--- src/rtl/dualportram_pkg.sv ---
// dualportram_pkg: shared state and requester types for the dual-port RAM arbiter
package dualportram_pkg;
  typedef enum logic {CLEAR = 1'b0, RUN = 1'b1} ramctl_state_t;
  typedef enum logic {REQ_A = 1'b0, REQ_B = 1'b1} req_id_t;
endpackage

--- src/rtl/dualportram_arbiter_if.sv ---
// dualportram_arbiter_if: one requester's access channel into the RAM arbiter
interface dualportram_arbiter_if #(parameter int ADDRBITS = 9, parameter int DATAWIDTH = 8) ();
  logic req;
  logic we;
  logic [ADDRBITS-1:0] addr;
  logic [DATAWIDTH-1:0] wdata;
  logic gnt;
  logic rvalid;
  logic [DATAWIDTH-1:0] rdata;
  modport master (output req, we, addr, wdata, input gnt, rvalid, rdata);
  modport slave (input req, we, addr, wdata, output gnt, rvalid, rdata);
endinterface

--- src/rtl/dualportram_arbiter_rr_arbiter2.sv ---
// rr_arbiter2: two-way round-robin arbiter with a registered last-winner pointer
module rr_arbiter2
  import dualportram_pkg::*;
(
  input  logic       clk,
  input  logic       reset_n,
  input  logic       enable,
  input  logic [1:0] cand,
  output logic [1:0] grant
);
  req_id_t last;
  // on a tie the requester that did not win last time goes first
  always_comb grant = !enable ? 2'b00 : (&cand) ? (last == REQ_B ? 2'b01 : 2'b10) : cand;
  always_ff @(posedge clk or negedge reset_n)
    if (!reset_n) last <= REQ_B;
    else if (|grant) last <= grant[1] ? REQ_B : REQ_A;
endmodule

--- src/rtl/dualportram_arbiter.sv ---
// dualportram_arbiter: shares one dual-port RAM between two requesters, with a clear sequencer
module dualportram_arbiter
  import dualportram_pkg::*;
#(
  parameter int ADDRBITS       = 9,
  parameter int DATAWIDTH      = 8,
  parameter bit CLEAR_ON_RESET = 1'b1
) (
  input  logic                 clk,
  input  logic                 reset_n,
  input  logic                 clear,
  output logic                 ready,
  dualportram_arbiter_if.slave a,
  dualportram_arbiter_if.slave b,
  output logic [ADDRBITS-1:0]  ram_waddr,
  output logic [DATAWIDTH-1:0] ram_din,
  output logic                 ram_write_en,
  output logic [ADDRBITS-1:0]  ram_raddr,
  input  logic [DATAWIDTH-1:0] ram_dout
);
  ramctl_state_t state, state_n;
  logic [ADDRBITS-1:0] cnt, raddr_q;
  logic [1:0] wg, rg;
  logic en, rv;
  req_id_t rtag;
  assign ready = state == RUN;
  assign en = ready && reset_n;
  always_comb state_n = state == CLEAR ? ((&cnt) ? RUN : CLEAR) : (clear ? CLEAR : RUN);
  rr_arbiter2 u_warb (.clk, .reset_n, .enable(en), .cand({b.req & b.we, a.req & a.we}), .grant(wg));
  rr_arbiter2 u_rarb (.clk, .reset_n, .enable(en), .cand({b.req & ~b.we, a.req & ~a.we}), .grant(rg));
  // cnt is zero outside CLEAR, so an idle write port parks at address 0
  always_comb begin
    ram_write_en = (state == CLEAR && reset_n) || (|wg);
    ram_waddr = wg[1] ? b.addr : wg[0] ? a.addr : cnt;
    ram_din = wg[1] ? b.wdata : wg[0] ? a.wdata : '0;
    ram_raddr = rg[1] ? b.addr : rg[0] ? a.addr : raddr_q;
  end
  assign a.gnt = wg[0] | rg[0];
  assign b.gnt = wg[1] | rg[1];
  assign a.rvalid = rv && rtag == REQ_A;
  assign b.rvalid = rv && rtag == REQ_B;
  assign a.rdata = ram_dout;
  assign b.rdata = ram_dout;
  always_ff @(posedge clk or negedge reset_n)
    if (!reset_n) begin
      state <= CLEAR_ON_RESET ? CLEAR : RUN;
      cnt <= '0;
      raddr_q <= '0;
      rv <= 1'b0;
      rtag <= REQ_A;
    end else begin
      state <= state_n;
      cnt <= state == CLEAR ? cnt + 1'b1 : '0;
      raddr_q <= ram_raddr;
      rv <= |rg;
      rtag <= rg[1] ? REQ_B : REQ_A;
    end
endmodule

--- src/flat_wrapper.sv ---
// flat-port wrapper written by rule: the top's interface ports become plain ports
module dualportram_arbiter_flat import dualportram_pkg::*;
#(
  parameter int ADDRBITS       = 9,
  parameter int DATAWIDTH      = 8,
  parameter bit CLEAR_ON_RESET = 1'b1
)
  (clk, reset_n, clear, ready, ram_waddr, ram_din, ram_write_en, ram_raddr, ram_dout, a_req, a_we, a_addr, a_wdata, a_gnt, a_rvalid, a_rdata, b_req, b_we, b_addr, b_wdata, b_gnt, b_rvalid, b_rdata);
  dualportram_arbiter_if #(.ADDRBITS(ADDRBITS), .DATAWIDTH(DATAWIDTH)) a_i ();
  dualportram_arbiter_if #(.ADDRBITS(ADDRBITS), .DATAWIDTH(DATAWIDTH)) b_i ();
  input  logic clk;
  input  logic reset_n;
  input  logic clear;
  output logic ready;
  output logic [ADDRBITS-1:0] ram_waddr;
  output logic [DATAWIDTH-1:0] ram_din;
  output logic ram_write_en;
  output logic [ADDRBITS-1:0] ram_raddr;
  input  logic [DATAWIDTH-1:0] ram_dout;
  input wire logic [$bits(a_i.req)-1:0] a_req;
  input wire logic [$bits(a_i.we)-1:0] a_we;
  input wire logic [$bits(a_i.addr)-1:0] a_addr;
  input wire logic [$bits(a_i.wdata)-1:0] a_wdata;
  output wire logic [$bits(a_i.gnt)-1:0] a_gnt;
  output wire logic [$bits(a_i.rvalid)-1:0] a_rvalid;
  output wire logic [$bits(a_i.rdata)-1:0] a_rdata;
  input wire logic [$bits(b_i.req)-1:0] b_req;
  input wire logic [$bits(b_i.we)-1:0] b_we;
  input wire logic [$bits(b_i.addr)-1:0] b_addr;
  input wire logic [$bits(b_i.wdata)-1:0] b_wdata;
  output wire logic [$bits(b_i.gnt)-1:0] b_gnt;
  output wire logic [$bits(b_i.rvalid)-1:0] b_rvalid;
  output wire logic [$bits(b_i.rdata)-1:0] b_rdata;
  assign a_i.req = a_req;
  assign a_i.we = a_we;
  assign a_i.addr = a_addr;
  assign a_i.wdata = a_wdata;
  assign a_gnt = a_i.gnt;
  assign a_rvalid = a_i.rvalid;
  assign a_rdata = a_i.rdata;
  assign b_i.req = b_req;
  assign b_i.we = b_we;
  assign b_i.addr = b_addr;
  assign b_i.wdata = b_wdata;
  assign b_gnt = b_i.gnt;
  assign b_rvalid = b_i.rvalid;
  assign b_rdata = b_i.rdata;
  dualportram_arbiter #(.ADDRBITS(ADDRBITS), .DATAWIDTH(DATAWIDTH), .CLEAR_ON_RESET(CLEAR_ON_RESET)) u_core (.clk(clk), .reset_n(reset_n), .clear(clear), .ready(ready), .a(a_i), .b(b_i), .ram_waddr(ram_waddr), .ram_din(ram_din), .ram_write_en(ram_write_en), .ram_raddr(ram_raddr), .ram_dout(ram_dout));
endmodule
--- config.mk ---
export PLATFORM = asap7
export DESIGN_NAME = dualportram_arbiter_flat
export DESIGN_NICKNAME = d
export VERILOG_FILES = /design/src/rtl/dualportram_pkg.sv /design/src/rtl/dualportram_arbiter_if.sv /design/src/rtl/dualportram_arbiter_rr_arbiter2.sv /design/src/rtl/dualportram_arbiter.sv /design/src/flat_wrapper.sv
export SDC_FILE = /design/constraint.sdc
export NUM_CORES = 1
export LEC_CHECK = 0
export BUFFER_PORTS_ARGS = -buffer_cell BUFx2_ASAP7_75t_R
export CAP_MARGIN = 40
export CORE_ASPECT_RATIO = 0.8
export CORE_MARGIN = 1
export CORE_UTILIZATION = 44
export CORNER = WC
export DETAILED_ROUTE_END_ITERATION = 8
export PLACE_DENSITY = 0.78
export REMOVE_ABC_BUFFERS = 1
export SLEW_MARGIN = 10
export SYNTH_ARGS = -nofsm -noshare
export SYNTH_HDL_FRONTEND = slang
export SYNTH_HIERARCHICAL = 1
export SYNTH_MINIMUM_KEEP_SIZE = 0
export SYNTH_SLANG_ARGS = --single-unit
--- constraint.sdc ---
# times in ps, capacitances in fF
create_clock -name clk -period 420 [get_ports clk]
set_input_delay 42 -clock clk [delete_from_list [all_inputs] [get_ports clk]]
set_output_delay 42 -clock clk [all_outputs]
set_load 10 [all_outputs]
# [Word level (Yosys, flattened, before mapping)]
# Cells that the tools add are included.
[totals] register_bits=23 input_bits=49 out_inout_bits=48 wordCells=46
[classes] n_addsub=1 n_mux=18 bitwise=10 n_reduce_logical=10
[ops] operator="$mux W9" n=5
[ops] operator="$mux W8" n=2
[ops] operator="$mux W2" n=6
[ops] operator="$add A9 B1 Y9 const B" n=1
[ops] operator="$reduce_and A9 Y1" n=1
[ops] operator="$mux W1" n=5
[ops] operator="$and A1 B1 Y1" n=4
[ops] operator="$logic_and A1 B1 Y1" n=4
[ops] operator="$not A1 Y1" n=4
[ops] operator="$reduce_and A2 Y1" n=2
[ops] operator="$reduce_or A2 Y1" n=2
[ops] operator="$or A1 B1 Y1" n=2
[ops] operator="$logic_or A1 B1 Y1" n=1

# [Longest topological paths before layout]
# Gate-level depths: netlist of the first run.
[logic_depth] depth_word=7 ltp_mapped=9 depth_no_buf=7

# [Hierarchy]
# Netlist of the first run, hierarchy kept.
[modules_own_cells] mod="dualportram_arbiter" instances=1 cells_per_inst=187 area_each_um2=24.888 seq_area_each_um2=7.961
[modules_own_cells] mod="rr_arbiter2" instances=2 cells_per_inst=10 area_each_um2=1.210 seq_area_each_um2=0.379

# [Worst setup path after synthesis of the first run]
# Ideal clock, no wire load.
[synth_path] path_type="register to output" startpoint="reg u_core.state, in the netlist u_core/ready" endpoint="out ram_din[6]" arrival_time_ps=564.3 t_required_ps=378.0 setup_slack_ps=-186.3 stages_incl_launch_ff=10 path_buffers=3 path_cell_list="DFFASRHQNx1 > BUFx2 > INVx1 > AND2x2 > OA211x2 > BUFx6f > INVx1 > BUFx2 > AND3x1 > AO21x1"
[synth_between] elab_cells_between_ends=4 classes_between="mux (3); reduce/logical (1)"
[synth_lines] element="start: declaration" line_no="dualportram_arbiter.sv:21" text="ramctl_state_t state, state_n;"
[synth_lines] element="start signal: assignment" line_no="dualportram_arbiter.sv:46" text="state <= CLEAR_ON_RESET ? CLEAR : RUN;"
[synth_lines] element="start signal: assignment" line_no="dualportram_arbiter.sv:52" text="state <= state_n;"
[synth_lines] element="$logic_and A1 B1 Y1" line_no="dualportram_arbiter.sv:27" text="assign en = ready && reset_n;"
[synth_lines] element="via u_core.en" line_no="dualportram_arbiter.sv:24" text="logic en, rv;"
[synth_lines] element="$mux W2" line_no="dualportram_arbiter_rr_arbiter2.sv:13" text="always_comb grant = !enable ? 2'b00 : (&cand) ? (last == REQ_B ? 2'b01 : 2'b10) : cand;"
[synth_lines] element="via u_core.wg[1]" line_no="dualportram_arbiter.sv:23" text="logic [1:0] wg, rg;"
[synth_lines] element="$mux W8" line_no="dualportram_arbiter.sv:35" text="ram_din = wg[1] ? b.wdata : wg[0] ? a.wdata : '0;"
[synth_lines] element="end: declaration" line_no="flat_wrapper.sv:16" text="output logic [DATAWIDTH-1:0] ram_din;"
# The timed path passes the listed nets, and every way through them passes these cells.

# [Worst setup path in the final report of the first run]
[layout_path] startpoint="reg u_core.state, in the netlist u_core/ready" endpoint="out ram_raddr[7]"
[layout_between] elab_cells_between_ends=4 classes_between="mux (3); reduce/logical (1)"
[layout_lines] element="$logic_and A1 B1 Y1" line_no="dualportram_arbiter.sv:27"
[layout_lines] element="via u_core.en" line_no="dualportram_arbiter.sv:24"
[layout_lines] element="$mux W2" line_no="dualportram_arbiter_rr_arbiter2.sv:13"
[layout_lines] element="via u_core.rg[1]" line_no="dualportram_arbiter.sv:23"
[layout_lines] element="$mux W9" line_no="dualportram_arbiter.sv:36" text="ram_raddr = rg[1] ? b.addr : rg[0] ? a.addr : raddr_q;"
[layout_lines] element="end: declaration" line_no="flat_wrapper.sv:18" text="output logic [ADDRBITS-1:0] ram_raddr;"
# The timed path passes the listed nets, and every way through them passes these cells.

==> qor.txt, run 1 <==
FF+latch count, synth -> 23
minimum clock period -> 481 ps
critical path class -> flip-flop to primary output
Cells after DPL -> 338
Hold Crit Depth -> 3
clock buffer depth -> 2
Initial Util -> 46.2%
Reg2Reg Setup Slack -> 67 ps
IO Count -> 97
M3 wire len -> 301 um
number of DRC markers in iteration 0 -> 21
WL per Instance -> 1.78 um
worst r2r src -> u_core/ready
antenna-violating nets left -> 0
worst slew pin tran -> 167 ps
via count -> 2120
hold path start -> b_addr[2]
vias in the first global route -> 2074
Clock transition at path regs -> 66 ps
Crit Reg-Reg Endpoint -> u_core/raddr_q[7]
largest net degree at the start of global routing -> 25
worst hold margin -> 4.25 ps
final worst setup slack -> -61.1 ps
Leak -> 560 nW
Clock Latency Late Sink -> 74 ps
Area contributors post-synth -> DFFASRHQNx1, AO31x2, NAND2x1
asr flop ratio synth -> 100%
Final nets -> 346
Port Buffer Count -> 72
critical path endpoint category -> primary output
crit-path max FO -> 9
RSZ-0062 raised after global routing -> true
Worst Hold Class -> input port to flip-flop
share of layout cells above drive strength 1 -> 56.1%
final hold viol count -> 0
dpl hpwl -> 484 um
Final setup viols -> 29
CP Launch Type -> flip-flop
Fill cells -> 298
max-cap violations -> 0
final cell count without fillers -> 346
RePlAce Congestion -> 0.543
M4 WL -> 69 um
status -> finished with violations
Congestion Overflow GR -> 0
Hold Path End -> u_core/raddr_q[2]
vias per cell -> 6.13
violated checks -> setup timing
pwr dens -> 6310 mW/mm^2
Mapped Cells -> 207
Crit path arrival time -> 439 ps
clock skew -> 9.99 ps
critical path required time -> 378 ps
Root Driver -> BUFx2
Die Ht -> 9.05 um
Antenna Cells -> 0
first-pass GRT wire length -> 955 um
number of cells on the worst reg-to-reg path -> 6
post-synthesis area per instance -> 0.132 sq um
YS warnings -> 35
Post-Route WL -> 616 um
DRT M2 WL -> 188 um
CTS tree -> done
Die X -> 10.8 um
Core Footprint -> 59.0 sq um
cell area after synthesis -> 27.3 sq um
Slew HR -> 47.9%
Cell variety after synth -> 22
Yosys top cell by area -> DFFASRHQNx1
first drt pass iteration count -> 5
max-slew violations -> 0
ys flop type -> DFFASRHQNx1
clock sink total -> 23
share of the synthesized area in the top cell type -> 31.9%
DRC errors left -> 0
FP Rows -> 25
Die ar. -> 97.8 sq um
worst vdd ir -> 0.00234 V
fin crit share -> 115%
register area share after synthesis -> 31.9%
Peak Freq -> 2080 MHz
htree depth -> 1
CTS Buf Count -> 3
gr usage total -> 7.79%
Syn-to-layout area delta -> 38.9%
-- sequential cells by signal, indices dropped and copies added, names as in the netlist --
signal	count
u_core/rv	1
u_core/raddr_q	9
u_core/cnt	9
u_core/u_rarb/last	1
u_core/rtag	1
u_core/u_warb/last	1
u_core/ready	1
-- Yosys cell counts (all sizes together) (3+ instances only) --
cell type	n
AO22	7
OA211	4
TIEHI	3
AND3	9
OR2	7
INV	19
AOI21	3
AO31	18
DFFASRHQN	23
OAI21	6
BUF	30
AND2	27
NAND2	40
OR4	4
-- layout make-up --
cell class	instances	area, sq um	share of cell area, %
multi-input cells	132	15.6	41.1
repair buffers	95	9.83	25.9
flip-flops and latches	23	8.72	23.0
well taps	50	1.46	3.84
tie cells	23	1.01	2.65
inverters	19	0.919	2.42
clock buffers	4	0.423	1.11
-- how the worst max path moves through the flow --
stage / start / endpoint / slack (ps) / cells past startpoint
2_1_floorplan: u_core/ready / ram_din[0] / -258 / 6
3_3_place_gp: u_core/ready / ram_waddr[5] / -14 / 7
3_5_place_dp: u_core/ready / ram_waddr[4] / -19 / 7
4_1_cts: u_core/ready / ram_write_en / -65 / 7
5_1_grt: u_core/ready / ram_write_en / -79 / 7
6_report: u_core/ready / ram_raddr[7] / -61 / 7
-- kinds of logic (layout without fill, tap and decap cells) --
logic type      count (synthesis)  after routing  synth area share (%)
simple gates                   91             91                  29.6
flops                          23             23                  31.9
compound gates                 40             40                  24.9
xor+xnor                        1              1                 0.587
other cells                     3             23                 0.481
buf+inv                        49            118                  12.5
-- metrics by stage --
step / worst slack (ps) / TNS [ps] / power (mW) / utilization [%] / cell area [sq um]
after floorplan: -258 / -9404 / 0.168 / - / 25.6
final: -61.1 / -1496 / 0.239 / 64.2 / 37.9
after global routing: -79.4 / -1974 / 0.246 / 64.2 / 37.9
after global placement: -14.5 / -124 / 0.192 / 57.8 / 34.1
after detailed placement: -18.9 / -165 / 0.193 / 57.8 / 34.1
after CTS: -65.1 / -1659 / 0.239 / 62.7 / 37.0
-- cell usage in the layout (no fill, tap or decap) --
master	n
BUFx2	57
NAND2x1	40
BUFx6f	36
DFFASRHQNx1	23
TIEHIx1	23
AND2x2	22
AO31x2	18
INVx1	13
AND3x1	7
AO22x1	7
OR2x2	7
OAI21x1	6
INVx2	6
AND2x4	5
OA211x2	4
BUFx3	3
AOI21x1	3
OR4x1	2
OR4x2	2
OR3x1	2
AO21x1	2
AND3x4	2
BUFx10	1
OR5x1	1
XOR2x2	1
NOR2x1	1
BUFx12f	1
BUFx4f	1
-- power by group --
| group | switching [mW] | internal [mW] |
|---|---|---|
| logic | 0.0708 | 0.0612 |
| clock network | 0.0155 | 0.0136 |
| registers | 0.0175 | 0.0603 |
| total | 0.104 | 0.135 |
-- layer usage --
| metal | share of wire (%) | global-route usage (%) | vias to the layer above |
|---|---|---|---|
| M3 | 49 | 15.9 | 148 |
| M2 | 31 | 15.8 | 1074 |
| M7 | 0 | 0 | - |
| M1 | - | - | 814 |
| M6 | 1.1 | 1.11 | 0 |
| M5 | 8.0 | 2.43 | 16 |
| M4 | 11 | 3.03 | 68 |
-- repair_timing --
item,CTS,global route
gates resized for setup,92,16
hold buffers,1,0
hold endpoints to repair,1,0
setup buffers,1,1
cloned,1,0
pin swaps,1,2
setup endpoints to repair,29,29
-- critical path: stages, from the launching register on --
cell,delay (ps)
DFFASRHQNx1,103
INVx1,28
AND2x4,36
OA211x2,55
BUFx6f,37
AND2x2,31
AO31x2,39
BUFx6f,37
Power figures use the tool's default switching activity.
==> inputs of run 2 (changes only) <==
--- a/config.mk
+++ b/config.mk
@@ -5,14 +5,14 @@
 export SDC_FILE = /design/constraint.sdc
 export NUM_CORES = 1
 export LEC_CHECK = 0
-export BUFFER_PORTS_ARGS = -buffer_cell BUFx2_ASAP7_75t_R
+export BUFFER_PORTS_ARGS = -buffer_cell BUFx4_ASAP7_75t_R
 export CAP_MARGIN = 40
 export CORE_ASPECT_RATIO = 0.8
 export CORE_MARGIN = 1
-export CORE_UTILIZATION = 44
+export CORE_UTILIZATION = 53
 export CORNER = WC
 export DETAILED_ROUTE_END_ITERATION = 8
-export PLACE_DENSITY = 0.78
+export PLACE_DENSITY = 0.88
 export REMOVE_ABC_BUFFERS = 1
 export SLEW_MARGIN = 10
 export SYNTH_ARGS = -nofsm -noshare
==> constraint.sdc (replaced) <==
# times in ps, capacitances in fF
create_clock -name clk -period 570 [get_ports clk]
set_input_delay 57 -clock clk [delete_from_list [all_inputs] [get_ports clk]]
set_output_delay 57 -clock clk [all_outputs]
set_load 10 [all_outputs]
==> qor.txt, run 2 (synthesis results as in run 1) <==
status -> finished clean (was finished with violations)
Max stage delay on crit path -> 102 ps (was 103 ps)
Crit path arrival time -> 497 ps (was 439 ps)
FP Rows -> 23 (was 25)
worst r2r src -> u_core/ready (unchanged)
via count -> 2084 (was 2120)
Final setup viols -> 0 (was 29)
CP Launch Type -> flip-flop (unchanged)
max-slew violations -> 0 (unchanged)
Clock transition at path regs -> 56 ps (was 66 ps)
first drt pass iteration count -> 3 (was 5)
final cell count without fillers -> 326 (was 346)
RSZ-0062 raised after global routing -> false (was true)
commonest non-fill, non-tap cell in the layout -> BUFx4 (was BUFx2)
final instance area -> 35.3 sq um (was 37.9 sq um)
minimum clock period -> 554 ps
critical path endpoint category -> primary output (unchanged)
max-cap violations -> 0 (unchanged)
final hold viol count -> 0 (unchanged)
WL per Instance -> 1.87 um (was 1.78 um)
Antenna Cells -> 0 (unchanged)
global-route track usage on M4 -> 3.21% (was 3.03%)
pwr dens -> 4660 mW/mm^2 (was 6310 mW/mm^2)
Die X -> 10.0 um (was 10.8 um)
Reg2Reg Setup Slack -> 178 ps (was 67 ps)
Final nets -> 330 (was 346)
fin crit share -> 97.2%
Cells after DPL -> 320 (was 338)
dpl cell area -> 34.7 sq um (was 34.1 sq um)
clock skew -> 7.11 ps (was 9.99 ps)
Post-Route WL -> 608 um (was 616 um)
DRC errors left -> 0 (unchanged)
antenna-violating nets left -> 0 (unchanged)
clock sink total -> 23 (unchanged)
fin util -> 71.2% (was 64.2%)
vias in the first global route -> 2009 (was 2074)
Peak Freq -> 1800 MHz
dpl hpwl -> 475 um (was 484 um)
# hold bufs at CTS -> 0 (was 1)
Worst Hold Class -> input port to flip-flop (unchanged)
gr busiest metal -> M2 (was M3)
most frequent cells in the layout -> BUFx4, NAND2x1, AND2x2, DFFASRHQNx1, TIEHIx1 (was BUFx2, NAND2x1, BUFx6f, DFFASRHQNx1, TIEHIx1)
Congestion Overflow GR -> 0 (unchanged)
number of cells on the worst reg-to-reg path -> 5 (was 6)
grt M2 use -> 18.6% (was 15.8%)
hold path start -> clear (was b_addr[2])
Crit Reg-Reg Endpoint -> u_core/raddr_q[3] (was u_core/raddr_q[7])
Slew HR -> 49.8% (was 47.9%)
largest net degree at the start of global routing -> 25 (unchanged)
Root Driver -> BUFx2 (unchanged)
Die ar. -> 84.4 sq um (was 97.8 sq um)
number of DRC markers in iteration 0 -> 31 (was 21)
first-pass GRT wire length -> 933 um (was 955 um)
setup TNS -> 0 ps (was -1496 ps)
vias per cell -> 6.39 (was 6.13)
Hold Path End -> u_core/ready (was u_core/raddr_q[2])
crit path cell chain -> INVx1 > AND2x2 > AND3x2 > BUFx3 > NAND2x1 > AO31x2 > BUFx4 (was INVx1 > AND2x4 > OA211x2 > BUFx6f > AND2x2 > AO31x2 > BUFx6f)
slowest CP cell -> DFFASRHQNx1 (unchanged)
IO Count -> 97 (unchanged)
worst slew pin tran -> 161 ps (was 167 ps)
final worst setup slack -> 15.8 ps (was -61.1 ps)
worst vdd ir -> 0.00192 V (was 0.00234 V)
Hold Crit Depth -> 3 (unchanged)
gr usage total -> 8.85% (was 7.79%)
Core Footprint -> 49.6 sq um (was 59.0 sq um)
Die Ht -> 8.42 um (was 9.05 um)
Syn-to-layout area delta -> 29.4% (was 38.9%)
CTS tree -> done (unchanged)
share of layout cells above drive strength 1 -> 52.9% (was 56.1%)
clock buffer depth -> 2 (unchanged)
Clock Latency Late Sink -> 72 ps (was 74 ps)
Port Buffer Count -> 72 (unchanged)
htree depth -> 1 (unchanged)
critical path required time -> 513 ps (was 378 ps)
pre-CTS setup slack -> 52.3 ps (was -18.9 ps)
critical path class -> flip-flop to primary output (unchanged)
largest registers -> u_core/cnt: 9 flops, u_core/raddr_q: 9 flops (unchanged)
Fill cells -> 275 (was 298)
Leak -> 455 nW (was 560 nW)
crit-path max FO -> 9 (unchanged)
CTS Buf Count -> 3 (unchanged)
global routing usage on M3 -> 16.8% (was 15.9%)
Initial Util -> 55.0% (was 46.2%)
RePlAce Congestion -> 0.532 (was 0.543)
run 2: changes by cell type in the layout (fill, tap and decap cells not counted), sizes merged:
cell and change:
BUF -17, OA211 +1
run 2: worst max-delay path, delay by kind of cell (launching register included):
family / cells / cell delay [ps]
AND/OR/NAND/NOR: 3 / 147
buffers and inverters: 3 / 141
flip-flops: 1 / 102
AO/OA/AOI/OAI: 1 / 31
run 2: timing repair:
action	4_1_cts	5_1_grt
gates cloned	1	0
endpoints found under the setup margin	25	25
pin swaps	1	1
setup buffers	0	1
resized for setup	7	3
run 2: per-layer routing:
metal,wire (um),vias up
M1,-,785
M2,206,1064
M3,270,149
M4,60,70
M5,63,16
M6,7,0
M7,0,-
run 2: final cells by class:
| class | instances | area (sq um) | area share [%] |
|---|---|---|---|
| Multi-Input combinational cell | 133 | 15.2 | 43.0 |
| Sequential cell | 23 | 8.72 | 24.7 |
| Timing Repair Buffer | 78 | 7.86 | 22.2 |
| Tap cell | 46 | 1.34 | 3.80 |
| Tie cell | 23 | 1.01 | 2.85 |
| Inverter | 19 | 0.933 | 2.64 |
| Clock buffer | 4 | 0.292 | 0.825 |
run 2: through the flow:
step | power [mW] | hold WS [ps]
2_1_floorplan | 0.124 | 14.2
3_3_place_gp | 0.149 | 103
3_5_place_dp | 0.149 | 104
4_1_cts | 0.165 | 15.6
5_1_grt | 0.170 | 12.3
6_report | 0.165 | 16.1
run 2: worst max path at each step:
stage                       startpoint            to  slack, ps  cells past startpoint
after floorplan           u_core/ready    ram_din[0]       -123                      6
after global placement    u_core/ready  ram_raddr[3]         54                      6
after detailed placement  u_core/ready  ram_raddr[3]         52                      6
after CTS                 u_core/ready    ram_din[3]        0.1                      7
after global routing      u_core/ready  ram_waddr[5]        0.5                      7
final                     u_core/ready  ram_waddr[6]         16                      7
run 2: report_power, final:
part | switching [mW] | internal [mW]
combinational | 0.0497 | 0.0408
clock | 0.0108 | 0.00558
sequential | 0.0129 | 0.0445
